This run uses the IHP SG13G2 PDK with a modified .lib file. The gates' delay, capacitance and power values were changed, so the results differ from those of the original IHP SG13G2. The other PDK files (.lef, .gds, wire RC) are unchanged.

`config.mk`:
```
export PLATFORM = ihp-sg13g2
export DESIGN_NAME = half_subtractor
export DESIGN_NICKNAME = d
export VERILOG_FILES = /design/src/rtl/half_subtractor_pkg.sv /design/src/rtl/half_subtractor_bit.sv /design/src/rtl/half_subtractor.sv
export SDC_FILE = /design/constraint.sdc
export NUM_CORES = 1
export LEC_CHECK = 0
export BUFFER_PORTS_ARGS = -buffer_cell sg13g2_buf_2
export CORE_AREA = 18 18 81 84
export CTS_CLUSTER_DIAMETER = 30
export DETAILED_ROUTE_END_ITERATION = 10
export DIE_AREA = 0 0 99 102
export LIB_FILES = /design/modified/sg13g2_stdcell_typ_1p20V_25C.lib
export MAX_ROUTING_LAYER = Metal4
export PLACE_DENSITY_LB_ADDON = 0.12
export SYNTH_ARGS = -nofsm -noshare
export SYNTH_HDL_FRONTEND = slang
export SYNTH_SLANG_ARGS = --single-unit
```
`constraint.sdc`:
```
create_clock -name clk -period 1.1 [get_ports clk]
set_input_delay 0.055 -clock clk [delete_from_list [all_inputs] [get_ports clk]]
set_output_delay 0.055 -clock clk [all_outputs]
set_load 0.05 [all_outputs]
```
`src/rtl/half_subtractor_pkg.sv`:
```
// -----------------------------------------------------------------------------
// half_subtractor_pkg
//   Shared definitions for the half_subtractor datapath leaf.
//   - DEFAULT_WIDTH : default operand width (classic 1-bit half subtractor)
//   - HS_MAX_WIDTH  : widest operand the reference helpers accept
//   - hs_result_t   : {bout, diff} pair returned by hs_ref
//   - hs_mask       : low-order mask of a given width
//   - hs_ref        : golden unsigned subtraction a - b with borrow-out
//   - hs_ovf_ref    : golden two's-complement overflow flag of a - b
// -----------------------------------------------------------------------------
package half_subtractor_pkg;

  localparam int DEFAULT_WIDTH = 1;
  localparam int HS_MAX_WIDTH  = 64;

  typedef struct packed {
    logic                    bout;
    logic [HS_MAX_WIDTH-1:0] diff;
  } hs_result_t;

  // Mask selecting the low `width` bits; saturates at the full container.
  function automatic logic [HS_MAX_WIDTH-1:0] hs_mask(input int unsigned width);
    logic [HS_MAX_WIDTH-1:0] m;
    if (width >= HS_MAX_WIDTH) begin
      m = '1;
    end else begin
      m = (64'd1 << width) - 64'd1;
    end
    return m;
  endfunction

  // Unsigned a - b on width+1 bits: the bit just above the operand width is
  // the borrow, everything below it is the modular difference.
  function automatic hs_result_t hs_ref(input logic [HS_MAX_WIDTH-1:0] a,
                                        input logic [HS_MAX_WIDTH-1:0] b,
                                        input int unsigned             width);
    hs_result_t              r;
    logic [HS_MAX_WIDTH:0]   full;
    logic [HS_MAX_WIDTH-1:0] m;
    m      = hs_mask(width);
    full   = {1'b0, a & m} - {1'b0, b & m};
    r.bout = full[width];
    r.diff = full[HS_MAX_WIDTH-1:0] & m;
    return r;
  endfunction

  // Signed overflow happens when the operands differ in sign and the result
  // sign differs from the minuend's sign.
  function automatic logic hs_ovf_ref(input logic [HS_MAX_WIDTH-1:0] a,
                                      input logic [HS_MAX_WIDTH-1:0] b,
                                      input int unsigned             width);
    hs_result_t r;
    logic       sa;
    logic       sb;
    logic       sd;
    r  = hs_ref(a, b, width);
    sa = a[width-1];
    sb = b[width-1];
    sd = r.diff[width-1];
    return (sa ^ sb) & (sa ^ sd);
  endfunction

endpackage

```
`src/rtl/half_subtractor_bit.sv`:
```
// -----------------------------------------------------------------------------
// half_subtractor_bit
//   One-bit combinational subtractor cell (full subtractor with borrow-in).
//   With bin tied low it degenerates to the classic half subtractor.
// Ports
//   a    in   minuend bit
//   b    in   subtrahend bit
//   bin  in   borrow from the next-lower bit
//   d    out  difference bit
//   bo   out  borrow to the next-higher bit
// -----------------------------------------------------------------------------
module half_subtractor_bit
  import half_subtractor_pkg::*;
(
  input  logic a,
  input  logic b,
  input  logic bin,
  output logic d,
  output logic bo
);

  logic a_xor_b;

  assign a_xor_b = a ^ b;
  assign d       = a_xor_b ^ bin;
  // Borrow is generated when a=0,b=1, and propagated when a==b.
  assign bo      = (~a & b) | (~a_xor_b & bin);

endmodule

```
`src/rtl/half_subtractor.sv`:
```
// -----------------------------------------------------------------------------
// half_subtractor
//   Registered WIDTH-bit unsigned subtractor: {bout, diff} = a - b.
//   Ripple-borrow chain of half_subtractor_bit cells, one pipeline stage,
//   valid-tagged, no backpressure (one result per cycle).
// Parameters
//   WIDTH      operand/result width in bits (>= 1)
// Ports
//   clk        in   clock, rising edge
//   rst        in   synchronous active-high reset
//   in_valid   in   a/b qualify this cycle
//   a          in   minuend, unsigned, WIDTH bits
//   b          in   subtrahend, unsigned, WIDTH bits
//   out_valid  out  diff/bout hold the result of an accepted pair
//   diff       out  (a - b) mod 2**WIDTH
//   bout       out  1 iff a < b (unsigned)
//   ovf        out  two's-complement overflow of a - b
//                   (only when HALF_SUBTRACTOR_OVF_EN is defined)
// Configuration
//   HALF_SUBTRACTOR_OVF_EN  adds the registered signed-overflow output.
// -----------------------------------------------------------------------------
module half_subtractor
  import half_subtractor_pkg::*;
#(
  parameter int WIDTH = DEFAULT_WIDTH
) (
  input  logic             clk,
  input  logic             rst,
  input  logic             in_valid,
  input  logic [WIDTH-1:0] a,
  input  logic [WIDTH-1:0] b,
  output logic             out_valid,
  output logic [WIDTH-1:0] diff,
`ifdef HALF_SUBTRACTOR_OVF_EN
  output logic             ovf,
`endif
  output logic             bout
);

  // Borrow chain: br[0] is the (absent) borrow-in of bit 0, br[WIDTH] is bout.
  logic [WIDTH:0]   br;
  logic [WIDTH-1:0] diff_next;

  assign br[0] = 1'b0;

  generate
    for (genvar gi = 0; gi < WIDTH; gi++) begin : g_bit
      half_subtractor_bit u_bit (
        .a   (a[gi]),
        .b   (b[gi]),
        .bin (br[gi]),
        .d   (diff_next[gi]),
        .bo  (br[gi+1])
      );
    end
  endgenerate

  logic             out_valid_reg;
  logic [WIDTH-1:0] diff_reg;
  logic             bout_reg;

  // Result registers load only on accepted pairs so they hold the last
  // result across idle cycles; out_valid tracks in_valid one cycle later.
  always_ff @(posedge clk) begin
    if (rst) begin
      out_valid_reg <= 1'b0;
      diff_reg      <= '0;
      bout_reg      <= 1'b0;
    end else begin
      out_valid_reg <= in_valid;
      if (in_valid) begin
        diff_reg <= diff_next;
        bout_reg <= br[WIDTH];
      end
    end
  end

  assign out_valid = out_valid_reg;
  assign diff      = diff_reg;
  assign bout      = bout_reg;

`ifdef HALF_SUBTRACTOR_OVF_EN
  logic ovf_next;
  logic ovf_reg;

  // Signed overflow: operand signs differ and result sign differs from a.
  assign ovf_next = (a[WIDTH-1] ^ b[WIDTH-1]) & (a[WIDTH-1] ^ diff_next[WIDTH-1]);

  always_ff @(posedge clk) begin
    if (rst) begin
      ovf_reg <= 1'b0;
    end else if (in_valid) begin
      ovf_reg <= ovf_next;
    end
  end

  assign ovf = ovf_reg;
`endif

endmodule

```
`ihp-sg13g2_excerpts/config.mk`:
```
# From ihp-sg13g2/config.mk (excerpt)
# A value set with ?= is a default, which the design's own settings replace.
export DONT_USE_CELLS += \
sg13g2_lgcp_1 \
sg13g2_sighold \
sg13g2_slgcp_1 \
sg13g2_dfrbp_2
export MIN_ROUTING_LAYER    ?= Metal2
export MAX_ROUTING_LAYER    ?= Metal5
```
`ihp-sg13g2_excerpts/tech.lef`:
```
# From ihp-sg13g2/lef/sg13g2_tech.lef (excerpt)
LAYER Metal2
  TYPE ROUTING ;
  DIRECTION VERTICAL ;
  PITCH 0.48 ;
  WIDTH 0.20 ;
END Metal2
LAYER Metal3
  TYPE ROUTING ;
  DIRECTION HORIZONTAL ;
  PITCH 0.42 ;
  WIDTH 0.20 ;
END Metal3
LAYER Metal4
  TYPE ROUTING ;
  DIRECTION VERTICAL ;
  PITCH 0.48 ;
  WIDTH 0.20 ;
END Metal4
LAYER Metal5
  TYPE ROUTING ;
  DIRECTION HORIZONTAL ;
  PITCH 0.42 ;
  WIDTH 0.20 ;
END Metal5
# From ihp-sg13g2/lef/sg13g2_stdcell.lef (excerpt)
SITE CoreSite
  CLASS CORE ;
  SIZE 0.48 BY 3.78 ;
END CoreSite
```
`ihp-sg13g2_excerpts/setRC.tcl`:
```
# From ihp-sg13g2/setRC.tcl (excerpt)
# Resistance in kohm and capacitance in pF, per um of wire. Final timing uses extracted values instead.
set_layer_rc -layer Metal2 -resistance 2.53519E-03 -capacitance 1.69121E-04
set_layer_rc -layer Metal3 -resistance 1.54329E-03 -capacitance 1.82832E-04
set_layer_rc -layer Metal4 -resistance 6.31424E-04 -capacitance 1.66454E-04
set_layer_rc -layer Metal5 -resistance 6.84051E-04 -capacitance 8.57431E-05
set_wire_rc -signal -resistance 2.07259E-03 -capacitance 1.73072E-04
set_wire_rc -clock -resistance 2.48603E-03 -capacitance 1.44812E-04
```
`ihp-sg13g2_excerpts/modified/cells.lib`:
```
/* modified .lib: these are not the original PDK's values */
/* An excerpt, not the whole library; the values are the modified ones that the flow read. It holds,
   for a selection of cell families, the type with the most instances after synthesis (run 1). It
   also covers part of the worst setup path after layout (run 1). Some of that path's arcs have
   their delay table, with only the index points near the path's slews and loads. Further tables are
   examples, with their first few index points only. Everything else is left out. */
/* /design/modified/sg13g2_stdcell_typ_1p20V_25C.lib (modified) */
library (sg13g2_stdcell_typ_1p20V_25C) {
  delay_model : table_lookup;
  capacitive_load_unit (1,pf);
  leakage_power_unit : "1pW";
  time_unit : "1ns";
  voltage_unit : "1V";
  nom_voltage : 1.2;
  power_lut_template (POWER_7x7ds1) {
    variable_1 : input_transition_time;
    variable_2 : total_output_net_capacitance;
  }
  lu_table_template (TIMING_DELAY_7x7ds1) {
    variable_1 : input_net_transition;
    variable_2 : total_output_net_capacitance;
  }
  power_lut_template (passive_POWER_7x1ds1) {
    variable_1 : input_transition_time;
  }
  cell (sg13g2_a21oi_1) {
    area : 9.072;
    cell_leakage_power : 144.241;
    pin (Y) {
      direction : "output";
      function : "!((A1*A2)+B1)";
      timing () {
        related_pin : "A1";
        timing_sense : negative_unate;
        timing_type : combinational;
        cell_rise (TIMING_DELAY_7x7ds1) {
          index_1 ("0.0186, 0.0966, 0.174");
          index_2 ("0.001, 0.0234");
          values ( \
            "0.0534776, 0.203721", \
            "0.0828185, 0.240725", \
            "0.0988797, 0.271835" \
          );
        }
      }
      internal_power () {
        related_pin : "B1";
        rise_power (POWER_7x7ds1) {
          index_1 ("0.0186, 0.0966");
          index_2 ("0.001, 0.0234, 0.039");
          values ( \
            "0.00165358, 0.00198351, 0.00195307", \
            "0.00160976, 0.00180001, 0.00183542" \
          );
        }
      }
    }
    pin (A1) {
      direction : "input";
      capacitance : 0.00382768;
    }
    pin (A2) {
      direction : "input";
      capacitance : 0.00387285;
    }
    pin (B1) {
      direction : "input";
      capacitance : 0.00365543;
    }
  }
  cell (sg13g2_buf_2) {
    area : 9.072;
    pin (X) {
      direction : "output";
      function : "A";
      timing () {
        related_pin : "A";
        timing_sense : positive_unate;
        timing_type : combinational;
        cell_rise (TIMING_DELAY_7x7ds1) {
          index_1 ("0.0186, 0.0966, 0.174");
          index_2 ("0.0468, 0.078");
          values ( \
            "0.117368, 0.158069", \
            "0.153192, 0.193849", \
            "0.177099, 0.217818" \
          );
        }
      }
    }
    pin (A) {
      direction : "input";
      capacitance : 0.00225256;
    }
  }
  cell (sg13g2_dfrbpq_1) {
    area : 48.9888;
    cell_leakage_power : 556.462;
    pin (Q) {
      direction : "output";
      function : "IQ";
      timing () {
        related_pin : "CLK";
        timing_sense : non_unate;
        timing_type : rising_edge;
        cell_rise (TIMING_DELAY_7x7ds1) {
          index_1 ("0.0186, 0.0966");
          index_2 ("0.001, 0.0234, 0.039");
          values ( \
            "0.187574, 0.265867, 0.317846", \
            "0.23266, 0.311642, 0.363761" \
          );
        }
      }
    }
    pin (CLK) {
      direction : "input";
      capacitance : 0.00299125;
      internal_power () {
        rise_power (passive_POWER_7x1ds1) {
          index_1 ("0.0186, 0.0966, 0.174");
          values ( \
            "0.0102735, 0.00991427, 0.00993882" \
          );
        }
      }
    }
    pin (D) {
      direction : "input";
      capacitance : 0.00153319;
    }
    pin (RESET_B) {
      direction : "input";
      capacitance : 0.00549359;
    }
    ff (IQ,IQN) {
      clear : "RESET_B'";
      clocked_on : "CLK";
      next_state : "D";
    }
  }
  cell (sg13g2_inv_1) {
    area : 5.4432;
    cell_leakage_power : 77.4939;
    pin (Y) {
      direction : "output";
      function : "!(A)";
      timing () {
        related_pin : "A";
        timing_sense : negative_unate;
        timing_type : combinational;
        cell_rise (TIMING_DELAY_7x7ds1) {
          index_1 ("0.0186, 0.0966, 0.174");
          index_2 ("0.001, 0.0234, 0.039");
          values ( \
            "0.0148066, 0.0611258, 0.0922586", \
            "0.02868, 0.0917129, 0.124086", \
            "0.0356107, 0.115942, 0.152091" \
          );
        }
      }
    }
    pin (A) {
      direction : "input";
      capacitance : 0.00349829;
    }
  }
  cell (sg13g2_nand3b_1) {
    area : 12.7008;
    cell_leakage_power : 305.369;
    pin (Y) {
      direction : "output";
      function : "!(!A_N*B*C)";
      timing () {
        related_pin : "A_N";
        timing_sense : positive_unate;
        timing_type : combinational;
        cell_rise (TIMING_DELAY_7x7ds1) {
          index_1 ("0.0186, 0.0966");
          index_2 ("0.001, 0.0234, 0.039");
          values ( \
            "0.0582024, 0.12667, 0.172602", \
            "0.0936478, 0.162786, 0.208873" \
          );
        }
      }
    }
    pin (A_N) {
      direction : "input";
      capacitance : 0.0020003;
    }
    pin (B) {
      direction : "input";
      capacitance : 0.00267578;
    }
    pin (C) {
      direction : "input";
      capacitance : 0.00269086;
    }
  }
  cell (sg13g2_nor2b_1) {
    area : 9.072;
    cell_leakage_power : 182.361;
    pin (Y) {
      direction : "output";
      function : "!(A+!B_N)";
      timing () {
        related_pin : "A";
        timing_sense : negative_unate;
        timing_type : combinational;
        cell_rise (TIMING_DELAY_7x7ds1) {
          index_1 ("0.0186, 0.0966, 0.174");
          index_2 ("0.001, 0.0234");
          values ( \
            "0.0360284, 0.17145", \
            "0.0594192, 0.207427", \
            "0.0720286, 0.241538" \
          );
        }
      }
    }
    pin (A) {
      direction : "input";
      capacitance : 0.00321583;
    }
    pin (B_N) {
      direction : "input";
      capacitance : 0.00249252;
    }
  }
  cell (sg13g2_o21ai_1) {
    area : 9.072;
    cell_leakage_power : 241.882;
    pin (Y) {
      direction : "output";
      function : "!((A1+A2)*B1)";
      timing () {
        related_pin : "A1";
        timing_sense : negative_unate;
        timing_type : combinational;
        cell_rise (TIMING_DELAY_7x7ds1) {
          index_1 ("0.0186, 0.0966");
          index_2 ("0.001, 0.0234, 0.039");
          values ( \
            "0.062831, 0.210209, 0.311125", \
            "0.0896274, 0.24067, 0.341852" \
          );
        }
      }
    }
    pin (A1) {
      direction : "input";
      capacitance : 0.00418072;
    }
    pin (A2) {
      direction : "input";
      capacitance : 0.00414234;
    }
    pin (B1) {
      direction : "input";
      capacitance : 0.00397994;
    }
  }
  cell (sg13g2_tiehi) {
    area : 7.2576;
    cell_leakage_power : 110.906;
    pin (L_HI) {
      direction : "output";
      function : "1";
    }
  }
  cell (sg13g2_xnor2_1) {
    area : 14.5152;
    cell_leakage_power : 313.575;
    pin (Y) {
      direction : "output";
      function : "!(A^B)";
      timing () {
        related_pin : "A";
        timing_sense : non_unate;
        timing_type : combinational;
        cell_rise (TIMING_DELAY_7x7ds1) {
          index_1 ("0.0186, 0.0966");
          index_2 ("0.001, 0.0234, 0.039");
          values ( \
            "0.0440608, 0.150996, 0.223841", \
            "0.0663696, 0.177052, 0.250192" \
          );
        }
      }
      internal_power () {
        related_pin : "B";
        rise_power (POWER_7x7ds1) {
          index_1 ("0.0186, 0.0966, 0.174");
          index_2 ("0.001, 0.0234");
          values ( \
            "0.00572736, 0.00570355", \
            "0.00548458, 0.00559809", \
            "0.0054886, 0.00560812" \
          );
        }
      }
    }
    pin (A) {
      direction : "input";
      capacitance : 0.00674615;
    }
    pin (B) {
      direction : "input";
      capacitance : 0.00610597;
    }
  }
}
```
(results with the modified .lib)
======== Yosys cells after proc, flatten, opt, wreduce, memory -nomap -nowiden ========
Cells that the tools add are included.
storage, ports and cells
  output and inout port bits .............. 3
  flip-flop bits (word level) ............. 3
  input bits .............................. 5
cells by class
  bitwise gates (word level) .............. 3
operators by type and width
  cell               number
  bitwise AND 1 bit  1
  NOT 1 bit          1
  bitwise XOR 1 bit  1

======== Longest topological paths before layout ========
Gate-level depths: netlist (run 1).
  depth after elaboration ................. 2
  gate-level depth with buffers ........... 3
  mapped depth without buffers ............ 3

======== By module ========
From an unflattened synthesis (run 1), not the netlist that was laid out.
second synthesis, totals
  cell total of the unflattened synthesis .. 17
  area, all modules ....................... 274.0 um2
by module, submodules not included
  module               area an instance (um2)  cells each  times used  seq. area each (um2)
  half_subtractor      221.4                   12          1           147.0
  half_subtractor_bit  52.6                    5           1           0.0

======== Least setup slack after synthesis (run 1) ========
Ideal clock, no wire load.
  path kind ............................... reg2reg
  start ................................... register bout (netlist name)
  end ..................................... register bout_reg (netlist: bout)
  library setup time ...................... 0.151 ns
  arrival time ............................ 0.540 ns
  setup slack ............................. 0.409 ns
  stages on the path, launching flop included .. 3
  required time ........................... 0.949 ns
  path buffers ............................ 0
  cells stage by stage .................... dfrbpq_1 > nand2b_1 > a21oi_1
RTL lines
  element               line                   source
  end signal, assigned  half_subtractor.sv:73  bout_reg <= br[WIDTH];
  end, declared         half_subtractor.sv:60  logic bout_reg;

======== Worst setup path in the final report (run 1) ========
  start ................................... register diff_reg (netlist: diff)
  end ..................................... output port diff
RTL lines
  element                 line                   source
  start, declared         half_subtractor.sv:59  logic [WIDTH-1:0] diff_reg;
  start signal, assigned  half_subtractor.sv:72  diff_reg <= diff_next;
  end, declared           half_subtractor.sv:33  output logic [WIDTH-1:0] diff,
No word-level cell between the ends.

======== Use of the excerpt's cells after synthesis (run 1) ========
cells by type
  cell                          number  area (um2)
  dfrbpq_1                      3       147.0
  a21oi_1                       2       18.1
  xnor2_1                       1       14.5
  nand3b_1                      1       12.7
  nor2b_1                       1       9.1
  o21ai_1                       1       9.1
  tiehi                         1       7.3
  inv_1                         1       5.4
  types not in the excerpt (1)  1       9.1
  all cells                     12      232.2

======== Worst setup path after layout (run 1), arc by arc ========
Loads are pin plus wire capacitance. Wire resistance can move a delay away from a plain table lookup.
launch
  path kind ............................... reg2out
  launch clock arrival .................... 0.1242 ns
arcs
  cell      arc       transitions   input wire delay (ns)  slew at the input (ns)  output load (pF)  arc delay (ns)
  dfrbpq_1  CLK to Q  rise to rise  0.0000                 0.0297                  0.0097            0.2243
  buf_2     A to X    rise to rise  0.0001                 0.0586                  0.0530            0.1433
end of the path
  arrival time ............................ 0.4927 ns
  required time ........................... 1.0450 ns
  setup slack ............................. 0.5523 ns

(results with the modified .lib)
==> impl_results.md, run 1 <==
- Worst endpoint data arrival time: 0.49 ns
- Clock sinks: 3
- Worst-margin pin slew: 0.109 ns
- Finished Core Util: 0.0878
- Worst R2R Setup Slack: 0.59 ns
- Max cap viols: 0
- CTS tree: done
- Cts hold-fix bufs: 0
- Post-route ant nets: 0
- Clock Power Share: 0.363
- Largest net degree at the start of global routing: 6
- Core box area: 4010 um^2
- Gr ovfl total: 0
- Die H: 102 um
- WP data required: 1.04 ns
- Root Buffer: buf_2
- Post-synth top flop: dfrbpq_1
- Top post-synthesis cells by area: dfrbpq_1 63%, a21oi_1 7.8%, xnor2_1 6.3%
- Clock Tree Buf Depth: 2
- Final nets: 31
- Post-cts sizing count: 0
- Drt drc: 0
- Iter 0 DRT Violations: 5
- Most common cell in the synthesized netlist: dfrbpq_1
- DR vias/cell: 4.32
- Critical path's slowest cell: dfrbpq_1
- Period minus WS final: 0.548 ns
- Register area: 147 um^2
- Hold depth: 2
- Switching part of the total: 0.206
- Dominant cell type by area after synthesis: dfrbpq_1
- Worst-skew pair later-pin latency: 0.12 ns
- Slew Limit Fails: 0
- Register area share after synthesis: 0.633
- Critical path buffer and inverter count: 1
- Worst R2R Start: bout
- Layout area overhead: 51.6%
- Relative slew slack: 0.957
- Gate power share: 0.100
- Final setup fails: 0
- Unique masters post-synth: 9
- Site row count: 17
- Leak pwr: 432 nW
- Top Ports: 8
- Run status: complete, no violations
- Area post-placement: 310 um^2
- First-pass GRT wire length: 871 um
- Total negative slack: 0 ns
- Worst path cell trace: buf_2
- Inst Count DP: 21
- CTS H-tree lvls: 1
- #FFs+latches synth: 3
- Worst-path clk slew: 0.03 ns
- Multi-input gate area: 72.6 um^2
- Internal power: 214 uW
- Initial Util: 0.0579
- Vias: 108
- DRT Wirelength: 566 um
- Clock skew: 0 ns
- Hold_sp: rst
- Synth Warn #: 1
- Crit Path Category: flip-flop to output port
- GR Util All Layers: 0.0140
- Antenna Cells: 0
- Avg WL per Cell: 22.6 um
- Final Power: 270 uW
- Pwr/cell area: 766 nW/um^2
- Tcrit/Tclk final: 0.498
- IO Port Bufs: 7
- Die X: 99 um
- Yosys top cell area share: 0.633
- Share of cells above drive strength 1: 0.440
- R2r endpoint: bout
- Hold Crit Class: primary input to flip-flop
- Startpoint types: flip-flop
- Postcts setup bufs: 0
- Synth Instances: 12
- Total CTS buffers: 3
- Vias in the first global route: 129
- Tapcell count: 0
- Fmax: 1.83 GHz
- CP endpoint kind: output port
- GP Congestion: 0.634
- Max-fanout violation count: 0
- Layout fillers: 314
- Final hold violation count: 0
- Post-synth design cell area: 232 um^2
- Worst Hold Endpoint: out_valid
- Cell family with most CP delay: flip-flops
- Sequential share of power: 0.537
- RSZ-0062 raised after global routing: no
- Post-Layout Cell Count: 25
- Fin area: 352 um^2
- Synth Area per Inst: 19.4 um^2
- Maximum vdd drop: 1.30 mV
- Initial antenna violation count: 0
- Crit path max fanout: 2
- Detailed Routing Iterations Pass 1: 2
- Register-to-Register Path Depth: 2
- Die area: 10,100 um^2
- Commonest cells in the synthesized netlist: 3 x dfrbpq_1, 2 x a21oi_1
- P_sw: 55.4 uW
- Max stage delay on crit path: 0.22 ns
==> worst max-delay path by stage <==
stage | from | end | slack [ns] | depth (start not counted)
after CTS | diff | diff | 0.54 | 1
after global placement | bout | bout | 0.60 | 2
after detailed placement | bout | bout | 0.59 | 2
final | diff | diff | 0.55 | 1
after floorplan | bout | bout | 0.41 | 2
after global routing | bout | bout | 0.51 | 1
==> cell usage in the layout (no fill, tap or decap) <==
cell type and instances:
o21ai_1 1, a21oi_1 2, tiehi 3, nand3b_1 1, inv_1 1, buf_4 1
nand2b_1 1, dfrbpq_1 3, xnor2_1 1, nor2b_1 1, buf_2 10
==> layout make-up <==
cell class / instances / share of cell area
sequential: 3 / 0.418
clock buffer: 4 / 0.119
tie: 3 / 0.0619
inverter: 1 / 0.0155
multi-input combinational: 7 / 0.206
timing repair buffer: 7 / 0.180
==> stage by stage <==
step	hold slack [ns]	setup slack [ns]
4_1_cts	0.0577	0.537
3_5_place_dp	0.195	0.595
2_1_floorplan	0.116	0.409
3_3_place_gp	0.199	0.604
6_report	0.0602	0.552
5_1_grt	0.0667	0.514
==> worst reg2reg max path: stages, from the launching register on <==
cell and delay (ns):
dfrbpq_1 0.22, nand2b_1 0.07, a21oi_1 0.08
==> power by group through the flow <==
stage | combinational (mW) | sequential, mW | clock (mW)
final | 0.0270 | 0.145 | 0.0978
after global routing | 0.0296 | 0.145 | 0.111
after CTS | 0.0276 | 0.145 | 0.101
after detailed placement | 0.0274 | 0.146 | 0
after global placement | 0.0273 | 0.146 | 0
after floorplan | 0.00679 | 0.156 | 0
==> cell families (layout without fill, tap and decap cells) <==
| group | after synthesis | count (layout) | synth area share |
|---|---|---|---|
| AO/OA/AOI/OAI | 3 | 3 | 0.117 |
| XOR/XNOR | 1 | 1 | 0.0625 |
| buffers and inverters | 1 | 12 | 0.0234 |
| flip-flops | 3 | 3 | 0.633 |
| other | 1 | 3 | 0.0313 |
| AND/OR/NAND/NOR | 3 | 3 | 0.133 |
==> metal layers <==
metal   wire length (um)  GRT usage  vias to the layer above
Metal1                 -          -                       63
Metal2               199     0.0179                       45
Metal3               367     0.0219                        0
Metal4                 0          0                        0
Metal5                 0          -                        -
Power figures use the tool's default switching activity.
==> run 2, diff against run 1 <==
==> constraint.sdc (replaced) <==
create_clock -name clk -period 0.8 [get_ports clk]
set_input_delay 0.04 -clock clk [delete_from_list [all_inputs] [get_ports clk]]
set_output_delay 0.04 -clock clk [all_outputs]
set_load 0.05 [all_outputs]
(results with the modified .lib)
==> impl_results.md, run 2 (synthesis results as in run 1) <==
- Vias: 107
- Slew Limit Fails: 0
- Worst hold margin: 0.0468 ns
- Clock skew: 0 ns
- Final nets: 31
- Die H: 102 um
- Avg WL per Cell: 22.0 um
- Pwr/cell area: 1060 nW/um^2
- Finished Core Util: 0.0878
- CTS tree: done
- Hold_sp: rst
- First-pass GRT wire length: 820 um
- Root Buffer: buf_2
- DP Wirelength: 455 um
- Fmax: 1.85 GHz
- Cts hold-fix bufs: 0
- Postcts setup bufs: 0
- Vias in the first global route: 139
- Post-cts sizing count: 0
- Die X: 99 um
- Leak pwr: 432 nW
- Fin area: 352 um^2
- Period minus WS final: 0.540 ns
- Gr ovfl total: 0
- Die area: 10,100 um^2
- Critical path's slowest cell: dfrbpq_1
- Iter 0 DRT Violations: 2
- RSZ-0062 raised after global routing: no
- Pre-CTS setup slack: 0.301 ns
- Initial antenna violation count: 0
- Area post-placement: 310 um^2
- Share of cells above drive strength 1: 0.440
- Post-Layout Cell Count: 25
- Relative slew slack: 0.957
- Worst-skew pair later-pin latency: 0.13 ns
- IO Port Bufs: 7
- Startpoint types: flip-flop
- Antenna Cells: 0
- Setup ws final: 0.260 ns
- CP startpoint: diff
- Worst endpoint data arrival time: 0.50 ns
- Total CTS buffers: 3
- WP data required: 0.76 ns
- Inst Count DP: 21
- Max cap viols: 0
- Post-route ant nets: 0
- Largest net degree at the start of global routing: 6
- CTS H-tree lvls: 1
- Final setup fails: 0
- Final hold violation count: 0
- DRT Wirelength: 549 um
- CP endpoint kind: output port
- Worst R2R Start: diff
- Worst-margin pin slew: 0.109 ns
- Top Ports: 8
- GR Util All Layers: 0.0131
- Cell family with most CP delay: flip-flops
- Commonest non-fill, non-tap cell in the layout: buf_2
- Layout area overhead: 51.6%
- Crit Path Category: flip-flop to output port
- Hold Crit Class: primary input to flip-flop
- GP Congestion: 0.632
- Maximum vdd drop: 4.25 mV
- Clock Tree Buf Depth: 2
- Worst-path clk slew: 0.03 ns
- Critical path buffer and inverter count: 1
- Worst path cell trace: buf_2
- Total negative slack: 0 ns
- Detailed Routing Iterations Pass 1: 2
- Core box area: 4010 um^2
- Tapcell count: 0
- Max stage delay on crit path: 0.23 ns
- DR vias/cell: 4.28
- Final Power: 371 uW
- Initial Util: 0.0579
- Tcrit/Tclk final: 0.675
- Most frequent cells in the layout: 10 x buf_2, 3 x dfrbpq_1, 3 x tiehi
- Drt drc: 0
- Crit path max fanout: 2
- Site row count: 17
- Clock sinks: 3
- Max-fanout violation count: 0
- Run status: complete, no violations
run 2: cell counts in the layout (fill, tap and decap cells not counted):
Identical to the previous run, type by type.
run 2: where the power goes:
part	switching, mW	internal, mW	total, mW
clock network	0.0498	0.0849	0.135
logic	0.0251	0.0119	0.0370
registers	0.00217	0.197	0.199
total	0.0771	0.294	0.371
run 2: per-layer routing:
layer / up-vias / share of wire / wire [um] / track usage
Metal1: 63 / - / - / -
Metal5: - / 0 / 0 / -
Metal4: 0 / 0 / 0 / 0
Metal3: 0 / 0.67 / 367 / 0.0256
Metal2: 44 / 0.33 / 181 / 0.0103
run 2: area by class of cell:
| type | instances | area [um^2] |
|---|---|---|
| fillers | 315 | 3660 |
| flip-flops and latches | 3 | 147 |
| clock buffers | 4 | 41.7 |
| tie cells | 3 | 21.8 |
| multi-input cells | 7 | 72.6 |
| inverters | 1 | 5.44 |
| repair buffers | 7 | 63.5 |
run 2: path summary, 6_finish.rpt:
path / endpoint / slack, ns / cells after the start
worst max-delay path: diff / 0.26 / 1
worst min-delay path: bout / 0.05 / 2
worst max register to register: diff / 0.29 / 2
worst min register to register: bout / 0.35 / 2
